<file path="src/rtl/decoder3to8_seq.sv">
// Sequential 3-to-8 decoder with an input code FIFO.
// Each code is replayed as a held one-hot pattern followed by a zero gap.
module decoder3to8_seq #(
  parameter int HOLD_CYCLES = 4,
  parameter int FIFO_DEPTH  = 4
) (
  input  logic                        clk,
  input  logic                        rst_n,
  input  logic                        in_valid,
  output logic                        in_ready,
  input  logic [2:0]                  in_code,
  input  logic                        flush,
  output logic [7:0]                  out,
  output logic                        out_valid,
  output logic [$clog2(FIFO_DEPTH):0] fifo_count
);

  localparam int AW = $clog2(FIFO_DEPTH);
  localparam logic [AW:0] FULL =
    (AW+1)'(FIFO_DEPTH);
  localparam logic [7:0] HOLD_M1 =
    8'(HOLD_CYCLES - 1);

  typedef enum logic [1:0] {
    IDLE,
    DRIVE,
    GAP
  } state_t;

  state_t        state_q, state_d;
  logic [7:0]    hold_q, hold_d;
  logic [7:0]    out_d;
  logic          vld_d;
  logic [2:0]    mem [FIFO_DEPTH];
  logic [AW-1:0] wptr_q, rptr_q;
  logic [AW:0]   cnt_q;
  logic          can_pop;
  logic          push;
  logic          pop;

  assign in_ready   = (cnt_q != FULL);
  assign fifo_count = cnt_q;
  assign can_pop    = (state_q != DRIVE);
  assign push = in_valid && in_ready
             && !flush;
  assign pop  = can_pop && (cnt_q != '0)
             && !flush;

  // Code storage; contents need no reset.
  always_ff @(posedge clk) begin
    if (push) mem[wptr_q] <= in_code;
  end

  // FIFO pointers and occupancy.
  always_ff @(posedge clk or negedge rst_n) begin
    if (!rst_n) begin
      wptr_q <= '0;
      rptr_q <= '0;
      cnt_q  <= '0;
    end else if (flush) begin
      wptr_q <= '0;
      rptr_q <= '0;
      cnt_q  <= '0;
    end else begin
      if (push) wptr_q <= wptr_q + 1'b1;
      if (pop)  rptr_q <= rptr_q + 1'b1;
      unique case (1'b1)
        push && !pop: cnt_q <= cnt_q + 1'b1;
        pop && !push: cnt_q <= cnt_q - 1'b1;
        default:      cnt_q <= cnt_q;
      endcase
    end
  end

  // FSM and output registers.
  always_ff @(posedge clk or negedge rst_n) begin
    if (!rst_n) begin
      state_q   <= IDLE;
      hold_q    <= '0;
      out       <= '0;
      out_valid <= 1'b0;
    end else begin
      state_q   <= state_d;
      hold_q    <= hold_d;
      out       <= out_d;
      out_valid <= vld_d;
    end
  end

  // Next state: pop into DRIVE, count down, then gap.
  always_comb begin
    state_d = state_q;
    hold_d  = hold_q;
    out_d   = out;
    vld_d   = out_valid;
    unique case (state_q)
      IDLE, GAP: begin
        if (pop) begin
          out_d   = 8'h01 << mem[rptr_q];
          vld_d   = 1'b1;
          hold_d  = HOLD_M1;
          state_d = DRIVE;
        end else begin
          out_d   = '0;
          vld_d   = 1'b0;
          state_d = IDLE;
        end
      end
      DRIVE: begin
        if (hold_q == '0) begin
          out_d   = '0;
          vld_d   = 1'b0;
          state_d = GAP;
        end else begin
          hold_d = hold_q - 1'b1;
        end
      end
      default: begin
        out_d   = '0;
        vld_d   = 1'b0;
        hold_d  = '0;
        state_d = IDLE;
      end
    endcase
    if (flush) begin
      out_d   = '0;
      vld_d   = 1'b0;
      hold_d  = '0;
      state_d = IDLE;
    end
  end

endmodule
</file>
<file path="config.mk">
export PLATFORM = ihp-sg13g2
export DESIGN_NAME = decoder3to8_seq
export DESIGN_NICKNAME = d
export VERILOG_FILES = /design/src/rtl/decoder3to8_seq.sv
export SDC_FILE = /design/constraint.sdc
export NUM_CORES = 1
export LEC_CHECK = 0
export ABC_AREA = 1
export BUFFER_PORTS_ARGS = -buffer_cell sg13g2_buf_2
export CAP_MARGIN = 10
export CORE_AREA = 24 24 151 104
export CTS_BUF_LIST = sg13g2_buf_16
export DETAILED_ROUTE_END_ITERATION = 16
export DIE_AREA = 0 0 175 128
export PLACE_DENSITY = 0.63
export SLEW_MARGIN = 25
export SYNTH_ARGS = -nofsm -noshare
export SYNTH_HDL_FRONTEND = slang
export SYNTH_SLANG_ARGS = --single-unit
</file>
<file path="constraint.sdc">
create_clock -name clk -period 1 [get_ports clk]
set_input_delay 0.2 -clock clk [delete_from_list [all_inputs] [get_ports clk]]
set_output_delay 0.2 -clock clk [all_outputs]
set_load 0.005 [all_outputs]
</file>
---- Yosys cells after proc, flatten, opt, wreduce, memory -nomap -nowiden ----
Memories as Yosys holds them, arrays and structs flattened.
Index checks and enable logic that the tools add are counted.
word-level totals
  register bits after elaboration ......... 26
  RAM bits ................................ 12
  output and inout port bits .............. 13
  logic and storage cells ................. 62
  memories ................................ 1
memory list
  name  depth  width  rd ports  clocked after memory_dff  write ports  RTL line  text
  mem   4      3      1         0                         1            34        logic [2:0] mem [FIFO_DEPTH];
operators by class
  add/subtract/negate cells ............... 5
  equal/unequal tests ..................... 7
  shifts and indexed selects .............. 1
  muxes and demuxes ....................... 24
  reductions and logical operators ........ 17
operators with widths
  operator               count
  $mux W8                6
  $pmux W8 S2            2
  $mux W2                6
  $ne A3 B3 Y1 const B   4
  $logic_not A8 Y1       1
  $shl A1 B3 Y8 const A  1
  $sub A8 B1 Y8 const B  1
  $logic_and A1 B1 Y1    6
  $mux W1                6
  $pmux W3 S2            1
  $reduce_bool A3 Y1     2
  $add A2 B1 Y2 const B  2
  $pmux W2 S2            1
  $reduce_bool A2 Y1     2
  $add A3 B1 Y3 const B  1
  $logic_not A1 Y1       3
  $mux W3                1
  $sub A3 B1 Y3 const B  1
  $eq A2 B1 Y1 const B   1
  $eq A2 B2 Y1 const B   1
  $logic_not A2 Y1       1
  $ne A2 B1 Y1 const B   1
  $pmux W1 S2            1
  $reduce_and A2 Y1      1
  $reduce_or A2 Y1       1

---- Longest topological paths before layout ----
Gate-level depths: netlist (run 1).
  word-level depth ........................ 7
  depth in mapped cells ................... 10
  depth with buffers taken out ............ 10

---- Least setup slack after synthesis (run 1) ----
No wires, ideal clock.
  path type ............................... reg2reg
  start ................................... reg hold_q[0]
  end ..................................... reg hold_q[2]
  library setup time ...................... 118 ps
  arrival ................................. 973 ps
  data required time ...................... 882 ps
  setup slack ............................. -92 ps
  cell stages (with the launch flop) ...... 8
  path through ............................ dfrbpq_1 -> nor2_2 -> nand4_1 -> nor3_2 -> nand3_1 -> nand2_2 -> nand2_1 -> nand2_1
between the ends
  longest elaborated chain between the ends .. 4
  elaborated cells on any way between the ends .. 7
ends and longest elaborated chain
  item                    RTL line  text
  from (decl)             31        logic [7:0] hold_q, hold_d;
  from (signal assigned)  84        hold_q <= hold_d;
  $sub A8 B1 Y8           115       hold_d = hold_q - 1'b1;
  $mux W8                 110       if (hold_q == '0) begin
  $pmux W8 S2             96        unique case (state_q)
  $mux W8                 125       if (flush) begin
Several ways; a longest one is shown, not always the timed one. The select of a mux whose other input is x is not followed.
A chain may end at the register's enable or synchronous reset.

---- Worst setup path after layout (run 1) ----
  start ................................... reg hold_q[0]
  end ..................................... reg hold_q[3]
Same word-level chain as after synthesis.

==> impl_results.md, run 1 <==
* Crit path launch type: register
* CP delay by family, top: simple AND/OR/NAND/NOR gates
* Crit path launch: hold_q[0]$_DFFE_PN0P_
* DR pass1 iterations at 4
* Routed vias at 1640
* Seq/Total Area, Yosys at 0.551
* DP Area at 3940 µm²
* Max-fanout violation count at 0
* Placed insts at 303
* VDD IR-drop max at 18500 µV
* Pwr/cell area at 1370 nW/µm²
* Die Footprint at 22400 µm²
* Reg2Reg Depth at 7
* CP Class: register to register
* Crit Path Max Fanout at 7
* IO Port Bufs at 19
* CTS tree: built
* All-Layer GR Usage at 0.0374
* Final wirelength at 5990 µm
* Buf/Inv on CP at 0
* Sink Count at 37
* Xor/xnor share of the synthesized area at 0.0177
* Max-cap violations at 0
* DP HPWL at 4380 µm
* DR iter-0 viols at 43
* Die H at 128 µm
* RR Endpoint: hold_q[3]$_DFFE_PN0P_
* GR Util Metal3 at 0.0712
* Final Wtd Congestion at 0.484
* Area contributors post-synth: dfrbpq_1, nand2_1, o21ai_1
* Yosys synthesis warning count at 1
* Mapped Area at 3290 µm²
* Worst skew pair latency at 0.16 ns
* Clk_skew at 0.00447 ns
* Worst setup margin at -0.0542 ns
* Vias in the first global route at 1688
* Crit path capture type: register
* Starting Density at 0.343
* Status: finished, violations left
* Fill cells at 602
* Final Setup Violations at 8
* Lkg Pwr at 0.341 µW
* Reg area at 1820 µm²
* Post-synthesis simple-gate area fraction at 0.247
* Yosys cell types at 18
* Core area at 9580 µm²
* ANT nets after route at 0
* GRT busiest layer: Metal2
* Multi-input logic area at 1330 µm²
* GRT Metal2 Usage at 0.0790
* Synth top area share at 0.551
* Worst Path Arrival at 1.10 ns
* Period utilization at 1.05
* CP Depth at 7
* Cell taking the most area after synthesis: dfrbpq_1
* Worst-path clk slew at 0.02 ns
* Die span in x at 175 µm
* Finished Layout Cells at 320
* Worst-margin pin slew at 0.248 ns
* Critical-path cell list: nor2_2 > nand4_1 > nor3_2 > nand3_1 > nand2_2 > nand2_1 > nand2_1
* Main combinational cell family by area after synthesis: simple AND/OR/NAND/NOR gates
* Slew margin rel. at 0.901
* Largest net degree at the start of global routing at 9
* Inserted Diodes at 0
* Share of cells above drive strength 1 at 0.200
* Initial antenna violation count at 0
* Worst EP required at 1.04 ns
* GRT Residual Overflow at 0
* Failing checks: setup timing
* Yosys reg bits at 37
* Slew Viols, Final at 0
* Total Power at 6140 µW
* Synth Instances at 225
* Reg2reg setup slack at -0.05 ns
* CP max stage cell: dfrbpq_2
* Peak Freq at 0.949 GHz
* Crit path capture: hold_q[3]$_DFFE_PN0P_
* Clock tree buffer depth at 2
* Remaining DRCs at 0
* Row count at 20
* P&R area growth vs syn at 36.2%
* Hold WC Path Type: input pin to async pin
* Tmin final at 1.05 ns
* Per-cell routed wire length at 18.7 µm
* Metal4 Use GR at 0
* Vias/cell at 5.13
* Setup repair after global routing missed its margin: yes
* Synth Area per Inst at 14.6 µm²
* CP dominant cell by count: nand2_1
* Post-synthesis compound-gate area fraction at 0.121
* Top-Level Pins at 20
* Tapcells at 0
* Worst path max stage delay at 0.18 ns
* Design area at 4480 µm²
* CTS buffer count at 9
* Final net count at 326
* First-pass GRT wire length at 9310 µm
* Post-synthesis mux area share at 0
* CTS H-tree lvls at 3
* Reg-to-Reg Start: hold_q[0]$_DFFE_PN0P_
* Root Buffer: buf_16
* Hold_buf cts at 0
* Fin. Hold Viols at 0
[power by group]
part | switching (µW) | total, µW | internal [µW]
sequential | 187 | 2810 | 2620
clock | 509 | 1820 | 1310
combinational | 834 | 1510 | 673
total | 1530 | 6140 | 4610
[metal layers]
layer	vias up	routed length (µm)
Metal3	6	3040
Metal2	712	2900
Metal4	0	57
Metal5	-	0
Metal1	922	-
[flip-flops by register name (all words and copies together) (netlist names)]
| name | cells |
|---|---|
| mem | 12 |
| hold_q | 8 |
| out | 8 |
| fifo_count | 3 |
| rptr_q | 2 |
| wptr_q | 2 |
| out_valid | 1 |
| state_q | 1 |
[final cells by class]
cell class	instances	share of cell area
Clock buffer	9	0.0912
Clock inverter	3	0.00365
Timing Repair Buffer	73	0.138
Inverter	35	0.0434
Tie cell	12	0.0194
Sequential cell	37	0.407
Multi-Input combinational cell	151	0.297
[how the worst min path moves through the flow]
stage / endpoint / slack [ns] / depth (start not counted)
floorplan: hold_q[7]$_DFFE_PN0P_ / 0.26 / 2
global placement: mem[2][0]$_DFFE_PP_ / 0.28 / 2
detailed placement: mem[2][0]$_DFFE_PP_ / 0.28 / 2
CTS: hold_q[4]$_DFFE_PN0P_ / 0.23 / 1
global route: hold_q[4]$_DFFE_PN0P_ / 0.23 / 1
finish: hold_q[4]$_DFFE_PN0P_ / 0.24 / 1
[synth_stat cells]
master and instances:
buf_1 1, xor2_1 1, nor2_2 2, nand2_2 2, dfrbpq_1 37, nor3_2 1, nand2_1 64, inv_2 1
nor2_1 13, tiehi 1, o21ai_1 31, xnor2_1 3, nand2b_1 3, nand3_1 13, a21oi_1 13, nand4_1 1
nor3_1 4, inv_1 34
[cell families (layout without fill, tap and decap cells)]
| logic type | after synthesis | after routing |
|---|---|---|
| AOI/OAI and AO/OA | 44 | 44 |
| xor gates and xnor gates | 4 | 4 |
| buffers and inverters | 36 | 120 |
| DFF | 37 | 37 |
| other | 1 | 12 |
| and+or+nand+nor | 103 | 103 |
[through the flow]
stage / hold slack [ns] / setup slack [ns] / utilization / setup TNS [ns]
2_1_floorplan: 0.261 / -0.0911 / - / -0.935
3_3_place_gp: 0.280 / -0.0667 / 0.411 / -0.773
3_5_place_dp: 0.282 / -0.0986 / 0.411 / -1.49
4_1_cts: 0.231 / -0.0285 / 0.459 / -0.222
5_1_grt: 0.231 / -0.156 / 0.467 / -1.85
6_report: 0.243 / -0.0542 / 0.467 / -0.323
[cell usage in the layout (no fill, tap or decap), drive strengths merged, types with 3 or more instances in the layout]
cell type	synthesis	final
a21oi	13	13
buf	1	82
dfrbpq	37	37
inv	35	38
nand2	66	66
nand2b	3	3
nand3	13	13
nor2	15	15
nor3	5	5
o21ai	31	31
tiehi	1	12
xnor2	3	3
[what timing repair did]
action                     4_1_cts  5_1_grt
setup endpoints to repair       31       35
setup buffers                    2        5
pin swaps                        4        2
resized for setup                4       17
No activity file was read; power rests on OpenSTA's default activity.
==> run 2: changes to the inputs <==
Settings changed: PLACE_DENSITY 0.63 to 0.61.
Clock period 1 ns to 1.1 ns, I/O delays scaled along.
==> run 2 against run 1 <==
  * The flow now finishes without violations
  * Die area unchanged
  * Register-to-register slack better by 0.12 ns
  * Combinational power down 16%
  * Sequential cell count unchanged
  * Clock power down 9%
  * Non-clock buffer count down 24
  * Critical path type unchanged
  * Critical endpoint unchanged
==> impl_results.md, run 2 (same netlist as run 1, synthesis figures left out) <==
* Status: complete, no violations
* Routed vias at 1582
* Metal3 WL post-DR at 3130 µm
* ANT nets after route at 0
* Setup repair after global routing missed its margin: yes
* Inserted Diodes at 0
* Initial antenna violation count at 0
* Largest net degree at the start of global routing at 9
* Hold WC Path Type: input pin to async pin
* Die Footprint at 22400 µm²
* Worst-path clk slew at 0.02 ns
* CTS tree: built
* CP Class: register to register
* CP max stage cell: dfrbpq_2
* Root Buffer: buf_16
* Largest register FFs at 12
* Die H at 128 µm
* Per-cell routed wire length at 19.6 µm
* Buf/Inv on CP at 0
* Worst Path Arrival at 1.07 ns
* Max-fanout violation count at 0
* Max-cap violations at 0
* First-pass GRT wire length at 9110 µm
* Final wirelength at 5800 µm
* Die span in x at 175 µm
* Metal2 Wirelength at 2600 µm
* Crit Path Max Fanout at 7
* Most common cell after layout, fill and taps aside: nand2_1
* Final Setup Violations at 0
* Peak Freq at 0.964 GHz
* Slew margin rel. at 0.934
* Sw Pwr at 1350 µW
* Pint at 4100 µW
* Worst path max stage delay at 0.18 ns
* Fin. Hold Viols at 0
* Sink Count at 37
* Reg-to-Reg Start: hold_q[1]$_DFFE_PN0P_
* DR iter-0 viols at 64
* Finished Layout Cells at 296
* All-Layer GR Usage at 0.0368
* Row count at 20
* DP HPWL at 4380 µm
* Starting Density at 0.343
* Tapcells at 0
* IO Port Bufs at 19
* Critical-path cell list: nor2_2 > nand4_1 > nor3_2 > nand3_1 > nand2_2 > nand2_1 > nand2_1
* Pwr/cell area at 1280 nW/µm²
* Remaining DRCs at 0
* GRT Residual Overflow at 0
* Clk_skew at 0.00278 ns
* Vias/cell at 5.34
* Placed insts at 281
* Most flops, register: mem
* Tmin final at 1.04 ns
* DR pass1 iterations at 4
* Core area at 9580 µm²
* P&R area growth vs syn at 29.7%
* TNS Setup at 0 ns
* Crit path capture type: register
* Final net count at 302
* Final Wtd Congestion at 0.489
* Commonest non-fill, non-tap cells in the layout: nand2_1, inv_1, dfrbpq_1
* CTS buffer count at 9
* Worst-margin pin slew at 0.166 ns
* CTS H-tree lvls at 3
* Vias in the first global route at 1618
* Crit path launch type: register
* Worst EP required at 1.14 ns
* Crit path launch: hold_q[1]$_DFFE_PN0P_
* Lkg Pwr at 0.357 µW
* Clock tree buffer depth at 2
* VDD IR-drop max at 21500 µV
* CP delay by family, top: simple AND/OR/NAND/NOR gates
* Comb pwr share at 0.233
* Setup WS pre-CTS at 0.000371 ns
* Top Registers: mem: 12 flops, hold_q: 8 flops, out: 8 flops
* Sw frac at 0.248
* Slew Viols, Final at 0
* Top-Level Pins at 20
* Worst skew pair latency at 0.16 ns
* Share of cells above drive strength 1 at 0.193
* Period utilization at 0.943
* Clock power share at 0.302
* Total Power at 5460 µW
* DR WL Metal4 at 74 µm
* Sequential share of power at 0.465
* CP dominant cell by count: nand2_1
* Worst setup margin at 0.0630 ns
[run 2: changes by cell type in the layout (fill, tap and decap cells not counted), moves of 3 or more]
cell	previous run	this run
nor2_1	10	13
dfrbpq_2	6	3
buf_2	23	28
buf_4	4	1
dfrbpq_1	31	34
buf_1	45	19
nor2_2	5	2
[run 2: power by group through the flow]
stage               Combinational, µW  Sequential, µW  Clock (µW)
detailed placement               1180            2540           0
floorplan                         753            2510           0
global placement                 1180            2540           0
global route                     1450            2580        1730
CTS                              1190            2530        1670
finish                           1270            2540        1650
[run 2: path summary, 6_finish.rpt]
check                                   endpoint  slack, ns  cells after the start
max                        hold_q[3]$_DFFE_PN0P_       0.06                      7
min                        hold_q[4]$_DFFE_PN0P_       0.29                      1
max reg2reg                hold_q[3]$_DFFE_PN0P_       0.06                      7
min reg2reg                  mem[3][1]$_DFFE_PP_       0.29                      2
max in group asynchronous     out[3]$_DFFE_PN0P_       0.59                      2
min in group clk             mem[3][1]$_DFFE_PP_       0.29                      2
[run 2: repair_timing]
action	in CTS	in global routing
pin swaps	0	4
endpoints found under the setup margin	6	30
hold endpoints to repair	0	0
resized for setup	1	15
hold buffers	0	0
setup buffers	0	3
cloned	0	0
[run 2: cell type report]
type	count	area, µm²
fillers	581	5320
flip-flops and latches	37	1820
multi-input cells	151	1310
repair buffers	49	430
clock buffers	9	408
inverters	35	192
tie cells	12	87.1
clock inverters	3	16.3
[run 2: stage by stage]
stage	util	area, µm²	hold slack [ns]
after global routing	0.445	4260	0.293
after floorplan	-	3370	0.262
after detailed placement	0.391	3750	0.283
after CTS	0.436	4180	0.285
after global placement	0.391	3750	0.281
final	0.445	4260	0.287
[run 2: routing by layer]
metal / track usage / part of all wire
Metal2: 0.0733 / 0.45
Metal4: 0 / 0.013
Metal5: 0 / 0
Metal3: 0.0735 / 0.54
==> run 3: changes to the inputs <==
Settings changed: BUFFER_PORTS_ARGS -buffer_cell sg13g2_buf_2 to -buffer_cell sg13g2_buf_1.
==> run 3 against run 2 <==
  * Sequential power hardly changed
  * Core utilization is 0.49 points lower
  * Setup slack better by 0.0088 ns
  * Clock skew hardly changed
  * First-iteration DRC count is 28% higher
  * Fmax is 0.86% higher
  * Global-route usage is 0.097 points higher
  * Cell count is 1.0% lower
  * Via count is 0.51% lower
  * Combinational power is 5% lower
  * Final area is 1.1% lower
  * Critical path type unchanged
  * Largest power group unchanged
==> impl_results.md, run 3 (same netlist as run 1, synthesis figures left out) <==
* Status: complete, no violations
* Initial antenna violation count at 0
* Placed insts at 278
* DP HPWL at 4450 µm
* Hold_buf cts at 0
* Metal2 Wirelength at 2550 µm
* Tapcells at 0
* Lkg Pwr at 0.353 µW
* Reg2Reg Depth at 9
* Final Wtd Congestion at 0.489
* Root Buffer: buf_16
* Remaining DRCs at 0
* P&R area growth vs syn at 28.3%
* Worst Path Arrival at 1.07 ns
* Final Setup Violations at 0
* Sw Pwr at 1350 µW
* Commonest non-fill, non-tap cells in the layout: nand2_1, buf_1, inv_1
* Sequential share of power at 0.473
* CP Class: register to register
* Largest register FFs at 12
* Hold_ws at 0.287 ns
* Crit path capture type: register
* Slew Viols, Final at 0
* Pint at 4060 µW
* CTS buffer count at 9
* ANT nets after route at 0
* Most common cell after layout, fill and taps aside: nand2_1
* Finished Layout Cells at 293
* Share of cells above drive strength 1 at 0.130
* First-pass GRT wire length at 9460 µm
* Clock power share at 0.304
* Metal3 WL post-DR at 3220 µm
* Slew margin rel. at 0.924
* Period utilization at 0.935
* Core area at 9580 µm²
* Vias in the first global route at 1677
* Design area at 4220 µm²
* CTS tree: built
* Clock tree buffer depth at 2
* IO Port Bufs at 19
* Hold WC Path Type: register to register
* Vias/cell at 5.37
* DP Area at 3710 µm²
* Fin. Hold Viols at 0
* Max-cap violations at 0
* Worst-margin pin slew at 0.191 ns
* Die span in x at 175 µm
* Per-cell routed wire length at 19.9 µm
* Worst-path clk slew at 0.02 ns
* Routed vias at 1574
* Top-Level Pins at 20
* Pwr/cell area at 1280 nW/µm²
* Row count at 20
* Max-fanout violation count at 0
* Sink Count at 37
* Final net count at 299
* CTS H-tree lvls at 3
* Crit Path Max Fanout at 6
* Die H at 128 µm
* Most flops, register: mem
* Starting Density at 0.343
* Crit path launch type: register
* Clk_skew at 0.00290 ns
* Largest net degree at the start of global routing at 9
* All-Layer GR Usage at 0.0378
* DR WL Metal4 at 65 µm
* Hold path depth at 2
* Final wirelength at 5830 µm
* Tmin final at 1.03 ns
* Worst EP required at 1.14 ns
* Setup repair after global routing missed its margin: yes
* VDD IR-drop max at 13700 µV
* DR iter-0 viols at 82
* GRT Residual Overflow at 0
* DR pass1 iterations at 4
* Worst skew pair latency at 0.16 ns
* Inserted Diodes at 0
* Comb pwr share at 0.223
* Sw frac at 0.249
* Top Registers: mem: 12 flops, hold_q: 8 flops, out: 8 flops
* Top sig layer: Metal4
* Die Footprint at 22400 µm²
* Peak Freq at 0.973 GHz
run 3: cell types whose count changed in the layout (fill, tap and decap cells not counted), sizes merged:
cell  delta
buf      -3
run 3: cell type report:
class | instances | area, µm²
Inverter | 35 | 196
Clock buffer | 9 | 408
Tie cell | 12 | 87.1
Multi-Input combinational cell | 151 | 1310
Fill cell | 610 | 5360
Timing Repair Buffer | 46 | 383
Sequential cell | 37 | 1820
Clock inverter | 3 | 16.3
run 3: through the flow:
stage / total power [µW] / setup TNS (ns) / worst slack [ns] / util
floorplan: 3270 / 0 / 0.00847 / -
global placement: 3690 / 0 / 0.0274 / 0.387
detailed placement: 3710 / -0.00243 / -0.00243 / 0.387
CTS: 5380 / 0 / 0.00211 / 0.432
global route: 5720 / -0.116 / -0.0273 / 0.440
finish: 5410 / 0 / 0.0718 / 0.440
run 3: worst paths after layout:
path	slack (ns)	end	startpoint
worst max-delay path	0.07	fifo_count[2]$_DFFE_PN0P_	fifo_count[0]$_DFFE_PN0P_
worst min-delay path	0.29	mem[2][0]$_DFFE_PP_	mem[2][0]$_DFFE_PP_
worst max register to register	0.07	fifo_count[2]$_DFFE_PN0P_	fifo_count[0]$_DFFE_PN0P_
worst min register to register	0.29	mem[2][0]$_DFFE_PP_	mem[2][0]$_DFFE_PP_
max in group asynchronous	0.50	out[7]$_DFFE_PN0P_	rst_n
min in group asynchronous	0.35	hold_q[4]$_DFFE_PN0P_	rst_n
run 3: critical path, stage by stage, from the launching register on:
cell      delay, ns
dfrbpq_2       0.20
nor2_1         0.10
nand2_1        0.09
nand2_2        0.09
nand2_1        0.12
nand2_1        0.06
nand2_1        0.08
nand3_1        0.06
nand2_1        0.05
nor2_1         0.05
run 3: repair_timing:
action,CTS,global route
setup buffers,0,3
setup endpoints to repair,1,31
pin swaps,0,5
gates resized for setup,1,15
run 3: power groups by stage:
stage	logic (µW)	clock network (µW)	registers, µW
5_1_grt	1390	1730	2600
6_report	1210	1640	2560
2_1_floorplan	753	0	2510
3_3_place_gp	1140	0	2550
4_1_cts	1170	1670	2540
3_5_place_dp	1150	0	2560
run 3: layer usage:
layer   track usage  up-vias
Metal1            -      866
Metal2       0.0727      694
Metal3       0.0773       14
Metal4            0        0
Metal5            0        -
